### config.mk
export PLATFORM = ihp-sg13g2
export DESIGN_NAME = instr_fetch_queue
export DESIGN_NICKNAME = d
export VERILOG_FILES = /design/src/rtl/instr_fetch_queue.sv
export SDC_FILE = /design/constraint.sdc
export NUM_CORES = 1
export LEC_CHECK = 0
export BUFFER_PORTS_ARGS = -buffer_cell sg13g2_buf_4
export CAP_MARGIN = 10
export CELL_PAD_IN_SITES_DETAIL_PLACEMENT = 1
export CELL_PAD_IN_SITES_GLOBAL_PLACEMENT = 2
export CORE_UTILIZATION = 46
export CTS_BUF_LIST = sg13g2_buf_2
export DETAILED_ROUTE_END_ITERATION = 8
export GPL_ROUTABILITY_DRIVEN = 0
export HOLD_SLACK_MARGIN = 0.06
export PLACE_DENSITY_LB_ADDON = 0.1
export SLEW_MARGIN = 5
export SYNTH_ARGS = -nofsm -noshare
export SYNTH_HDL_FRONTEND = slang
export SYNTH_SLANG_ARGS = --single-unit
### constraint.sdc
create_clock -name clk -period 1.4 [get_ports clk]
set_input_delay 0.14 -clock clk [delete_from_list [all_inputs] [get_ports clk]]
set_output_delay 0.14 -clock clk [all_outputs]
set_load 0.02 [all_outputs]
### src/rtl/instr_fetch_queue.sv
// Prefetch FIFO of {PC, instruction, adel} between fetch and decode, flushed on redirect.
// Optional same-cycle pass-through on an empty queue when IFQ_BYPASS_EN is defined.
module instr_fetch_queue #(
   parameter  int DEPTH = 4,
   localparam int PTR_W = $clog2(DEPTH)
) (
   input  logic             clk,
   input  logic             reset,
   input  logic             in_valid,
   output logic             in_ready,
   input  logic [31:0]      in_pc,
   input  logic [31:0]      in_instr,
   input  logic             flush,
   output logic             out_valid,
   input  logic             out_ready,
   output logic [31:0]      out_pc,
   output logic [31:0]      out_instr,
   output logic             out_adel,
   output logic [PTR_W:0]   count
);

   localparam logic [PTR_W:0] FULL_CNT = (PTR_W+1)'(DEPTH);

   logic [31:0]      r_pc_mem    [DEPTH];
   logic [31:0]      r_instr_mem [DEPTH];
   logic             r_adel_mem  [DEPTH];
   logic [PTR_W-1:0] r_wr_ptr;
   logic [PTR_W-1:0] r_rd_ptr;
   logic [PTR_W:0]   r_count;

   logic             w_in_adel;
   logic [31:0]      w_in_instr;
   logic             w_empty;
   logic             w_full;
   logic             w_head_valid;
   logic             w_bypass;
   logic             w_push;
   logic             w_pop;

   // Misaligned fetches become nop-carrying address-error entries.
   assign w_in_adel    = (in_pc[1:0] != 2'b00);
   assign w_in_instr   = w_in_adel ? 32'h0000_0000 : in_instr;

   assign w_empty      = (r_count == '0);
   assign w_full       = (r_count == FULL_CNT);
   assign in_ready     = !w_full && !flush;
   assign w_head_valid = !w_empty && !flush;

`ifdef IFQ_BYPASS_EN
   assign w_bypass     = w_empty && in_valid && !flush;
   assign w_push       = in_valid && in_ready && !(w_bypass && out_ready);
`else
   assign w_bypass     = 1'b0;
   assign w_push       = in_valid && in_ready;
`endif

   assign out_valid    = w_head_valid || w_bypass;
   assign w_pop        = w_head_valid && out_ready;
   assign count        = r_count;

   always_comb begin
      out_pc    = 32'h0000_0000;
      out_instr = 32'h0000_0000;
      out_adel  = 1'b0;
      if (w_head_valid) begin
         out_pc    = r_pc_mem[r_rd_ptr];
         out_instr = r_instr_mem[r_rd_ptr];
         out_adel  = r_adel_mem[r_rd_ptr];
      end else if (w_bypass) begin
         out_pc    = in_pc;
         out_instr = w_in_instr;
         out_adel  = w_in_adel;
      end
   end

   // Storage is not reset; occupancy alone decides which entries are live.
   always_ff @(posedge clk) begin
      if (w_push) begin
         r_pc_mem[r_wr_ptr]    <= in_pc;
         r_instr_mem[r_wr_ptr] <= w_in_instr;
         r_adel_mem[r_wr_ptr]  <= w_in_adel;
      end
   end

   always_ff @(posedge clk or negedge reset) begin
      if (!reset) begin
         r_wr_ptr <= '0;
         r_rd_ptr <= '0;
         r_count  <= '0;
      end else if (flush) begin
         r_wr_ptr <= '0;
         r_rd_ptr <= '0;
         r_count  <= '0;
      end else begin
         if (w_push) r_wr_ptr <= r_wr_ptr + PTR_W'(1);
         if (w_pop)  r_rd_ptr <= r_rd_ptr + PTR_W'(1);
         case ({w_push, w_pop})
            2'b10:   r_count <= r_count + (PTR_W+1)'(1);
            2'b01:   r_count <= r_count - (PTR_W+1)'(1);
            default: r_count <= r_count;
         endcase
      end
   end

endmodule

**Yosys cells after proc, flatten, opt, wreduce, memory -nomap -nowiden**

Memories as Yosys holds them, arrays and structs flattened.
Cells that the tools add are included.

- Register bits: 7
- Bits in latches: 0
- Memory bits (writable): 260
- Memory bits (read-only): 0
- Output and inout port bits: 70
- Word-level logic and storage cells: 37
- Memories kept: 3

Memory list:

| name | words | width | read ports | clocked after Yosys merged registers in | write ports | RTL line | RTL |
|---|---|---|---|---|---|---|---|
| r_instr_mem | 4 | 32 | 1 | 0 | 1 | 25 | `logic [31:0] r_instr_mem [DEPTH];` |
| r_pc_mem | 4 | 32 | 1 | 0 | 1 | 24 | `logic [31:0] r_pc_mem [DEPTH];` |
| r_adel_mem | 4 | 1 | 1 | 0 | 1 | 26 | `logic r_adel_mem [DEPTH];` |

- Add/subtract/negate cells: 4
- Multiply operators: 0
- Div/mod/pow operators: 0
- $lt $le $gt $ge: 0
- Equality and inequality tests: 3
- Shift operators: 0
- Multiplexer cells: 12
- Bitwise operators: 0
- Reductions and logical operators: 12

Operators by type and width:

| kind | count |
|---|---|
| 2-to-1 mux 32 bit | 3 |
| 2-to-1 mux 2 bit | 4 |
| case mux 3 bit (2 select lines) | 1 |
| nonzero test 2 bit | 3 |
| adder 2 x 1 -> 2 bit, second input constant | 2 |
| logical AND 1 bit | 4 |
| adder 3 x 1 -> 3 bit, second input constant | 1 |
| equality test 3 bit, second input constant | 1 |
| zero test 1 bit | 3 |
| zero test 3 bit | 1 |
| 2-to-1 mux 1 bit | 3 |
| 2-to-1 mux 3 bit | 1 |
| nonzero test 3 bit | 1 |
| subtractor 3 x 1 -> 3 bit, second input constant | 1 |
| equality test 2 x 1 -> 1 bit, second input constant | 1 |
| equality test 2 bit, second input constant | 1 |

**Logic depth before layout (Yosys ltp)**

Gate-level depths: netlist of run 1.

- Depth in word-level cells: 7
- Depth in mapped cells: 8
- Depth with buffers taken out: 4

**Worst setup path after synthesis of run 1**

No wires, ideal clock.

- Kind: reg-to-reg
- Start: register r_count[0] (netlist: count[0])
- End: memory r_adel_mem[3]
- Library setup time: 118 ps
- Data arrival time: 1045 ps
- Data required time: 1282 ps
- Slack: 237 ps
- Cell stages (with the launch flop): 9
- Path buffers: 4
- Period minus slack after synthesis: 1163 ps
- Path through: dfrbpq_1 -> buf_16 -> nor2_2 -> a21o_2 -> or2_1 -> buf_8 -> buf_16 -> buf_16 -> mux2_1

- Longest elaborated chain between the ends: 6

RTL lines:

| item | RTL line | RTL |
|---|---|---|
| from (decl) | 29 | `logic [PTR_W:0] r_count;` |
| from (signal assigned) | 98 | `2'b10: r_count <= r_count + (PTR_W+1)'(1);` |
| from (signal assigned) | 99 | `2'b01: r_count <= r_count - (PTR_W+1)'(1);` |
| from (signal assigned) | 100 | `default: r_count <= r_count;` |
| equality test 3 bit | 45 | `assign w_full = (r_count == FULL_CNT);` |
| zero test 1 bit | 46 | `assign in_ready = !w_full && !flush;` |
| logical AND 1 bit | 46 |  |
| logical AND 1 bit | 54 | `assign w_push = in_valid && in_ready;` |
| 2-to-1 mux 1 bit | 78 | `if (w_push) begin` |
| 2-to-1 mux 1 bit (not written as such) | 81 | `r_adel_mem[r_wr_ptr] <= w_in_adel;` |
| to (decl) | 26 |  |

Every way passes these cells.

**Worst setup path after layout of run 1**

- Start: register r_rd_ptr[0]
- End: output port out_instr[28]

- Longest elaborated chain between the ends: 2

RTL lines:

| item | RTL line | RTL |
|---|---|---|
| from (decl) | 28 | `logic [PTR_W-1:0] r_rd_ptr;` |
| from (signal assigned) | 96 | `if (w_pop) r_rd_ptr <= r_rd_ptr + PTR_W'(1);` |
| memory (4 x 32 bit) | n/a |  |
| 2-to-1 mux 32 bit | 65 | `if (w_head_valid) begin` |
| to (decl) | 17 | `output logic [31:0] out_instr,` |

Every way passes these cells.

==> results_dict.tcl, run 1 <==
set metrics [dict create \
    setup_viol 65 \
    path_delay_family "buffers and inverters" \
    ys_seq_area_share_pct 56.9 \
    cts_htree_levels 4 \
    wl_per_cell_um 28.9 \
    synth.top_cell.area_share_pct 56.9 \
    power_density_nw_per_um2 629 \
    wl_um 41500 \
    grt_pass1_vias 8894 \
    synth_area_leaders "dfrbpq_1 (57%), mux2_1 (20%), mux4_1 (11%)" \
    clockBufferDepth 3 \
    dp_cells 1226 \
    crit_type "flip-flop to primary output" \
    max-vdd-ir-drop_uv 11100 \
    antenna_found_initial 1 \
    die_area_sq_um 66800 \
    fin_crit_sh_pct 108 \
    core-area_sq_um 48900 \
    rsz0062_at_grt "yes" \
    grt_use_total_pct 8.30 \
    synth_top_cell_by_area "dfrbpq_1" \
    max_stage_delay_ns 0.24 \
    initial_core_util_pct 47.0 \
    layoutNonFillerInstCount 1438 \
    path_common_cell "buf_4" \
    io_buffer_count 138 \
    period_needed_ns 1.51 \
    hpwl_um 30200 \
    metal2Wirelength_um 23200 \
    cts_root_buffer "buf_2" \
    clkTransAtPathRegs_ns 0.05 \
    fin_skew_ns 0.0340 \
    die_y_um 259 \
    grt_pass1_wl_um 64000 \
    avgViaCountPerCell 5.32 \
    yosys_register_bits 267 \
    maxSlewViolCount 0 \
    finalWorstSetupSlack_ns -0.110 \
    finalNetCount 1471 \
    grt_max_degree 17 \
    drt-pass1-iter-count 4 \
    finalHoldViolations 0 \
    ioPinCount 139 \
    diodes 0 \
    max_freq_mhz 662 \
    final_core_util_pct 60.3 \
    postSynthCellCount 802 \
    numCtsBuffers 84 \
    cp_data_arrival_time_ns 1.37 \
    drtIter0Drc 273 \
    clk_latency_ns 0.51 \
    drv_cap 0 \
    drv_fanout 1 \
    drc 0 \
    postSynthAreaPerCell_sq_um 28.7 \
    crit_path_max_fanout 7 \
    hp-class "input pin to flip-flop" \
    area_growth_pct 28.3 \
    path_cells "buf_8 > buf_4 > mux4_1 > and2_1 > buf_4" \
    yosys_warnings 1 \
    dr_wl_metal4_um 136 \
    slew_headroom_pct 88.4 \
    crit_path_start_kind "flip-flop" \
    nWellTaps 0 \
    fp-row-count 58 \
    ys.flop_type "dfrbpq_1" \
    register_area_sq_um 13100 \
    outcome "complete, but fails checks" \
    cts.sinks 267 \
    path_buf_inv 3 \
    ant_nets 0 \
    worst_pin_slew_ns 0.291 \
    multi_input_comb_area_sq_um 8560 \
    whs_ns 0.218 \
    crit_path_end_kind "primary output" \
    violations "max-fanout violations, negative setup slack" \
    overflow 0 \
    die_w_um 259 \
    drive_above_1_share_pct 23.6 \
    via_count 7650 \
    crit_slowest_cell "dfrbpq_2" \
    cp.required_ns 1.26 \
    cts_tree "done" \
    fillers 2732 \
    syn-cell-area_sq_um 23000 \
    ys_types 31 \
    wl_metal3_um 18200 \
    p_leak_uw 1.33 \
]
[layout make-up]
cell class / count / share of cell area (%)
clock buffers: 97 / 2.98
tie cells: 260 / 6.40
inverters: 4 / 0.0738
clock inverters: 25 / 0.486
multi-input cells: 465 / 29.0
repair buffers: 320 / 16.7
flip-flops and latches: 267 / 44.4
[cells in the mapped netlist (all sizes together), types with 4 or more instances]
cell and n:
nand3b 4, a21oi 5, inv 4, nor2 12
buf 65, mux4 65, and2 97, mux2 261
dfrbpq 267
[metal layers]
layer / up-vias / GRT usage (%) / share of wire, %
Metal1: 4146 / - / -
Metal2: 3468 / 20.5 / 56
Metal3: 34 / 13.4 / 44
Metal4: 2 / 0.0259 / 0.33
Metal5: - / 0 / 0.034
[state kept, by name, indices dropped and copies added, names as in the netlist]
register / flops
r_adel_mem: 4
r_rd_ptr: 2
r_pc_mem: 128
r_wr_ptr: 2
r_instr_mem: 128
count: 3
[stage by stage]
step	setup WS [ns]	power [uW]	area, sq um	setup TNS, ns
finish	-0.110	18600	29500	-4.40
global route	-0.261	19300	29500	-14.09
CTS	-0.153	18600	29300	-7.64
detailed placement	0.122	15100	26400	0
global placement	0.168	15100	26400	0
floorplan	0.237	14500	24900	0
[final timing paths]
kind	startpoint	to	slack [ns]	depth (start not counted)
setup reg to reg	count[0]	r_instr_mem[0][5]	0.09	7
hold / removal	in_pc[4]	r_pc_mem[2][4]	0.22	3
setup / recovery	r_rd_ptr[0]	out_instr[28]	-0.11	5
hold reg to reg	r_pc_mem[3][6]	r_pc_mem[3][6]	0.32	1
max in group asynchronous	reset	count[0]	1.12	2
min in group asynchronous	reset	r_rd_ptr[0]	0.24	2
[where the power goes]
group,internal (uW),switching (uW)
Clock,1410,1950
Sequential,12200,498
Combinational,1680,770
Total,15300,3220
[worst min-delay path, cell delays in order]
cell,delay (ns)
dlygate4sd3_1,0.36
buf_4,0.08
mux2_1,0.10
[cell families after synthesis]
logic type | Yosys count | synth area share [%]
buffers and inverters | 69 | 5.93
multiplexers | 326 | 31.4
XOR/XNOR | 3 | 0.189
other | 1 | 0.0316
AND/OR/NAND/NOR | 128 | 5.15
flip-flops | 267 | 56.9
AO/OA/AOI/OAI | 8 | 0.387
[timing repair]
item	in CTS	in global routing
pin swaps	13	23
hold buffers	70	0
endpoints found under the setup margin	66	99
resized for setup	71	29
setup buffers	13	8
hold endpoints to repair	274	0
[cells in the final DEF (no fill, tap or decap), types with 5 or more instances in the layout]
cell type,count
dfrbpq_1,262
tiehi,260
mux2_1,257
buf_4,140
buf_2,128
and2_1,88
dlygate4sd3_1,70
mux4_1,65
buf_1,37
buf_8,33
inv_1,25
and2_2,9
buf_16,9
nor2_1,8
dfrbpq_2,5
No activity file was read; power rests on OpenSTA's default activity.
==> run 2: changes to the inputs <==
ABC_AREA = 1   (was not set)
CORE_UTILIZATION = 40   (was 46)
==> results_dict.tcl, run 2 <==
set metrics [dict create \
    outcome "complete, but fails checks" \
    violations "max-fanout violations, negative setup slack" \
    antenna_found_initial 0 \
    drc 0 \
    fin_crit_sh_pct 111 \
    max-vdd-ir-drop_uv 14600 \
    yosys_warnings 1 \
    crit_path_end_kind "primary output" \
    rsz0062_at_grt "yes" \
    maxSlewViolCount 0 \
    wl_um 50900 \
    ys.flop_type "dfrbpq_1" \
    wl_per_cell_um 24.2 \
    numCtsBuffers 84 \
    path_common_cell "buf_8" \
    grt_max_degree 17 \
    finalNetCount 2140 \
    postSynthCellCount 1402 \
    area_growth_pct 40.7 \
    clockBufferDepth 3 \
    fp-row-count 63 \
    finalHoldViolations 0 \
    ff2ff_setup_slack_ns 0.08 \
    power_density_nw_per_um2 826 \
    timing.rr.end "r_instr_mem[0][27]" \
    worst_pin_slew_ns 0.264 \
    crit_slowest_cell "dfrbpq_2" \
    synth_area_leaders "dfrbpq_1 (56%), a21oi_1 (9.1%), o21ai_1 (9.1%)" \
    clk_latency_ns 0.50 \
    synth_top_cell_by_area "dfrbpq_1" \
    synth.most_common_cell "dfrbpq_1" \
    layout.cells.most_common "dfrbpq_1" \
    drv_cap 0 \
    cp.required_ns 1.26 \
    drive_above_1_share_pct 23.3 \
    max_freq_mhz 641 \
    ant_nets 0 \
    via_count 10792 \
    setup_viol 65 \
    postSynthAreaPerCell_sq_um 16.6 \
    avgViaCountPerCell 5.12 \
    fin_tns_setup_ns -6.09 \
    grt_pass1_vias 11874 \
    io_buffer_count 138 \
    cts_htree_levels 4 \
    drv_fanout 1 \
    grt_use_total_pct 8.71 \
    yosys_register_bits 267 \
    top_regs "r_instr_mem (128), r_pc_mem (128), r_adel_mem (4)" \
    hold_depth 4 \
    hpwl_um 37500 \
    cp_data_arrival_time_ns 1.42 \
    clkTransAtPathRegs_ns 0.06 \
    crit_path_max_fanout 8 \
    reg2regPathDepth 9 \
    period_needed_ns 1.56 \
    diodes 0 \
    ys_seq_area_share_pct 56.1 \
    nWellTaps 0 \
    fin_skew_ns 0.0379 \
    finalWorstSetupSlack_ns -0.161 \
    path_cells "inv_4 > buf_16 > buf_2 > buf_8 > nand2b_1 > nand3_1 > a21oi_2 > buf_8" \
    cts_root_buffer "buf_2" \
    synth_common_cells "dfrbpq_1 (267), a21oi_1 (233), o21ai_1 (233)" \
    syn-cell-area_sq_um 23300 \
    r2r_start "count[1]" \
    hp-start "in_pc[12]" \
    grt_pass1_wl_um 79500 \
    power_uw 27100 \
    drtIter0Drc 428 \
    final_cell_mix "dfrbpq_1 (262), tiehi (260), o21ai_1 (233)" \
    ys_types 19 \
    cts_tree "done" \
    core-area_sq_um 57400 \
    cts.sinks 267 \
    crit_type "flip-flop to primary output" \
    slew_headroom_pct 89.5 \
    die_area_sq_um 76400 \
    ioPinCount 139 \
    whs_endpoint "r_pc_mem[2][12]" \
    synth.top_cell.area_share_pct 56.1 \
    max_stage_delay_ns 0.24 \
    hp-class "input pin to flip-flop" \
    die_w_um 276 \
    overflow 0 \
    initial_core_util_pct 40.6 \
    p_leak_uw 1.59 \
    die_y_um 276 \
    fillers 3763 \
    final_core_util_pct 57.1 \
    drt-pass1-iter-count 4 \
    crit_path_start_kind "flip-flop" \
]
-- run 2: final cells by class --
cell class	instances	area [sq um]	area share [%]
clock buffers	97	880	2.68
clock inverters	26	142	0.432
inverters	142	800	2.44
multi-input cells	886	8790	26.8
flip-flops and latches	267	13100	39.9
tie cells	260	1890	5.75
repair buffers	430	7200	22.0
-- run 2: worst max path at each step --
stage                     start  cells after the start                 end  slack [ns]
floorplan              count[0]                      7  r_instr_mem[0][17]        0.11
global placement       count[0]                      7   r_instr_mem[0][3]        0.05
global route        r_rd_ptr[0]                      8          out_pc[23]       -0.33
CTS                 r_rd_ptr[0]                      8        out_instr[9]       -0.20
finish              r_rd_ptr[0]                      8           out_pc[1]       -0.16
detailed placement     count[1]                      7  r_instr_mem[0][15]       -0.04
-- run 2: per-layer routing --
layer   wire, um  GRT usage (%)
Metal4       202              0
Metal3     20800           13.3
Metal5         0              0
Metal2     29900           22.5
-- run 2: power breakdown --
| group | internal [uW] | switching, uW | total [uW] |
|---|---|---|---|
| Sequential | 13500 | 572 | 14100 |
| Clock | 1400 | 2020 | 3430 |
| Combinational | 4970 | 4620 | 9590 |
-- run 2: what timing repair did --
item,in CTS,in global routing
endpoints found under the setup margin,88,259
hold endpoints to repair,272,2
hold buffers,69,1
pin swaps,63,35
resized for setup,249,107
setup buffers,12,19
-- run 2: worst max-delay path: cells and delay by family (launching register included) --
| kind | cells | cell delay, ns |
|---|---|---|
| buffers and inverters | 5 | 0.41 |
| AND/OR/NAND/NOR | 2 | 0.18 |
| AO/OA/AOI/OAI | 1 | 0.11 |
| flip-flops | 1 | 0.24 |
-- run 2: logic make-up after synthesis --
group	Yosys count	share of synthesized area, %
AO/OA/AOI/OAI	466	18.1
AND/OR/NAND/NOR	355	12.2
flip-flops	267	56.1
buffers and inverters	248	8.44
multiplexers	65	5.06
other	1	0.0311
-- run 2: per-stage QoR --
step / setup slack [ns] / hold slack [ns] / area, sq um / instances
after global placement: 0.0494 / 0.274 / 27800 / 1885
after CTS: -0.202 / 0.0771 / 31900 / 2089
after detailed placement: -0.0362 / 0.280 / 27800 / 1885
after floorplan: 0.106 / 0.237 / 25200 / 1661
after global routing: -0.326 / 0.108 / 32800 / 2108
final: -0.161 / 0.199 / 32800 / 2108
==> run 3: changes to the inputs <==
CORE_UTILIZATION = 28   (was 40)
==> results_dict.tcl, run 3 (synthesized netlist as in run 2, its figures left out) <==
set metrics [dict create \
    outcome "complete, but fails checks" \
    violations "max-fanout violations, negative setup slack" \
    hpwl_um 40000 \
    p_comb_share_pct 36.5 \
    crit_type "flip-flop to primary output" \
    top_regs "r_instr_mem (128), r_pc_mem (128), r_adel_mem (4)" \
    timing.rr.end "r_pc_mem[2][30]" \
    dp_cells 1894 \
    die_w_um 324 \
    io_buffer_count 138 \
    hp-class "input pin to flip-flop" \
    cts.sinks 267 \
    power_density_nw_per_um2 776 \
    area_growth_pct 52.7 \
    drtIter0Drc 310 \
    overflow 0 \
    numCtsBuffers 88 \
    drive_above_1_share_pct 26.9 \
    fin_crit_sh_pct 113 \
    drc 0 \
    drv_cap 0 \
    fillers 5456 \
    finalNetCount 2207 \
    wl_per_cell_um 25.5 \
    grt_use_total_pct 6.75 \
    diodes 0 \
    slew_headroom_pct 88.9 \
    grt_pass1_vias 12052 \
    core-area_sq_um 81600 \
    hp-start "in_pc[22]" \
    layout.cells.most_common "dfrbpq_1" \
    crit_path_start_kind "flip-flop" \
    cts_tree "done" \
    die_area_sq_um 105000 \
    power_uw 27600 \
    rsz0062_at_grt "yes" \
    fp-row-count 75 \
    finalWorstSetupSlack_ns -0.189 \
    final_core_util_pct 43.6 \
    p_clk_share_pct 12.6 \
    max-vdd-ir-drop_uv 9540 \
    cp.required_ns 1.26 \
    cp_data_arrival_time_ns 1.45 \
    final_cell_mix "dfrbpq_1 (262), tiehi (260), o21ai_1 (233)" \
    crit_path_max_fanout 8 \
    whs_endpoint "r_pc_mem[2][22]" \
    p_seq_share_pct 50.8 \
    finalHoldViolations 0 \
    grt_pass1_wl_um 82100 \
    r2r_start "count[1]" \
    layoutNonFillerInstCount 2171 \
    p_leak_uw 3.02 \
    hold_depth 4 \
    grt_max_degree 17 \
    cts_htree_levels 4 \
    swShare_pct 26.7 \
    clk_latency_ns 0.54 \
    worst_pin_slew_ns 0.278 \
    clockBufferDepth 3 \
    setup_viol 238 \
    ff2ff_setup_slack_ns -0.16 \
    fin_skew_ns 0.0189 \
    max_freq_mhz 629 \
    via_count 10952 \
    ioPinCount 139 \
    ant_nets 0 \
    reg2regPathDepth 15 \
    maxSlewViolCount 0 \
    clkTransAtPathRegs_ns 0.05 \
    drv_fanout 1 \
    crit_path_end_kind "primary output" \
    period_needed_ns 1.59 \
    p_int_uw 20200 \
    wl_um 55400 \
    cts_root_buffer "buf_2" \
    p_sw_uw 7390 \
    avgViaCountPerCell 5.04 \
    antenna_found_initial 1 \
    die_y_um 324 \
    nWellTaps 0 \
    initial_core_util_pct 28.6 \
    drt-pass1-iter-count 6 \
]
[run 3: cell types whose count changed in the layout (fill, tap and decap cells not counted), moves of 5 or more]
cell,change
a21oi_1,-15
nor2_2,+5
buf_2,-19
dlygate4sd3_1,+26
a21oi_2,+15
nand2_2,+37
buf_4,-24
buf_16,+37
nand2_1,-37
buf_8,+42
nor2_1,-5
[run 3: timing repair]
action / CTS / global route
hold buffers: 70 / 26
endpoints found under the setup margin: 66 / 228
cloned: 0 / 0
gates resized for setup: 219 / 343
endpoints found under the hold margin: 274 / 26
setup buffers: 9 / 52
pin swaps: 53 / 51
[run 3: stage by stage]
step,setup TNS (ns),hold WS (ns),cell area [sq um],worst slack [ns]
after floorplan,0,0.237,25200,0.106
after global placement,0,0.275,28000,0.131
after detailed placement,0,0.278,28000,0.0818
after CTS,-15.06,0.0774,31700,-0.265
after global routing,-52.88,0.0595,35600,-0.398
final,-18.03,0.170,35600,-0.189
[run 3: worst max-delay path, cell delays in order (launching register included)]
cell and delay (ns):
dfrbpq_2 0.21, buf_8 0.10, buf_16 0.08, buf_16 0.08, buf_16 0.07, nand2b_1 0.05, nand3_1 0.11, a21oi_2 0.11
buf_8 0.10
[run 3: worst max-delay path by stage]
stage	startpoint	to	depth (start not counted)
2_1_floorplan	count[0]	r_instr_mem[0][17]	7
3_3_place_gp	in_pc[0]	r_instr_mem[1][26]	8
3_5_place_dp	count[0]	r_instr_mem[2][8]	9
4_1_cts	r_rd_ptr[0]	out_pc[10]	8
5_1_grt	r_rd_ptr[0]	out_instr[20]	8
6_report	r_rd_ptr[0]	out_pc[18]	8
[run 3: per-layer routing]
layer	part of all wire [%]	vias to the layer above	track usage [%]	wire, um
Metal2	55	4844	15.8	30400
Metal5	0.033	-	0	18
Metal1	-	6084	-	-
Metal4	0.12	2	0	65
Metal3	45	22	11.6	24900
[run 3: final cells by class]
cell class	instances	area [sq um]	share of cell area [%]
timing repair buffer	493	9780	27.5
clock buffer	97	880	2.47
sequential	267	13100	36.8
clock inverter	26	143	0.403
inverter	142	787	2.21
tie	260	1890	5.30
multi-input combinational	886	9020	25.4
[run 3: power by group through the flow]
stage	Clock [uW]	Sequential, uW	Combinational, uW
finish	3490	14000	10100
global route	4010	14200	11100
CTS	3600	14000	8780
detailed placement	0	14200	7010
global placement	0	14200	6930
floorplan	0	14000	4110
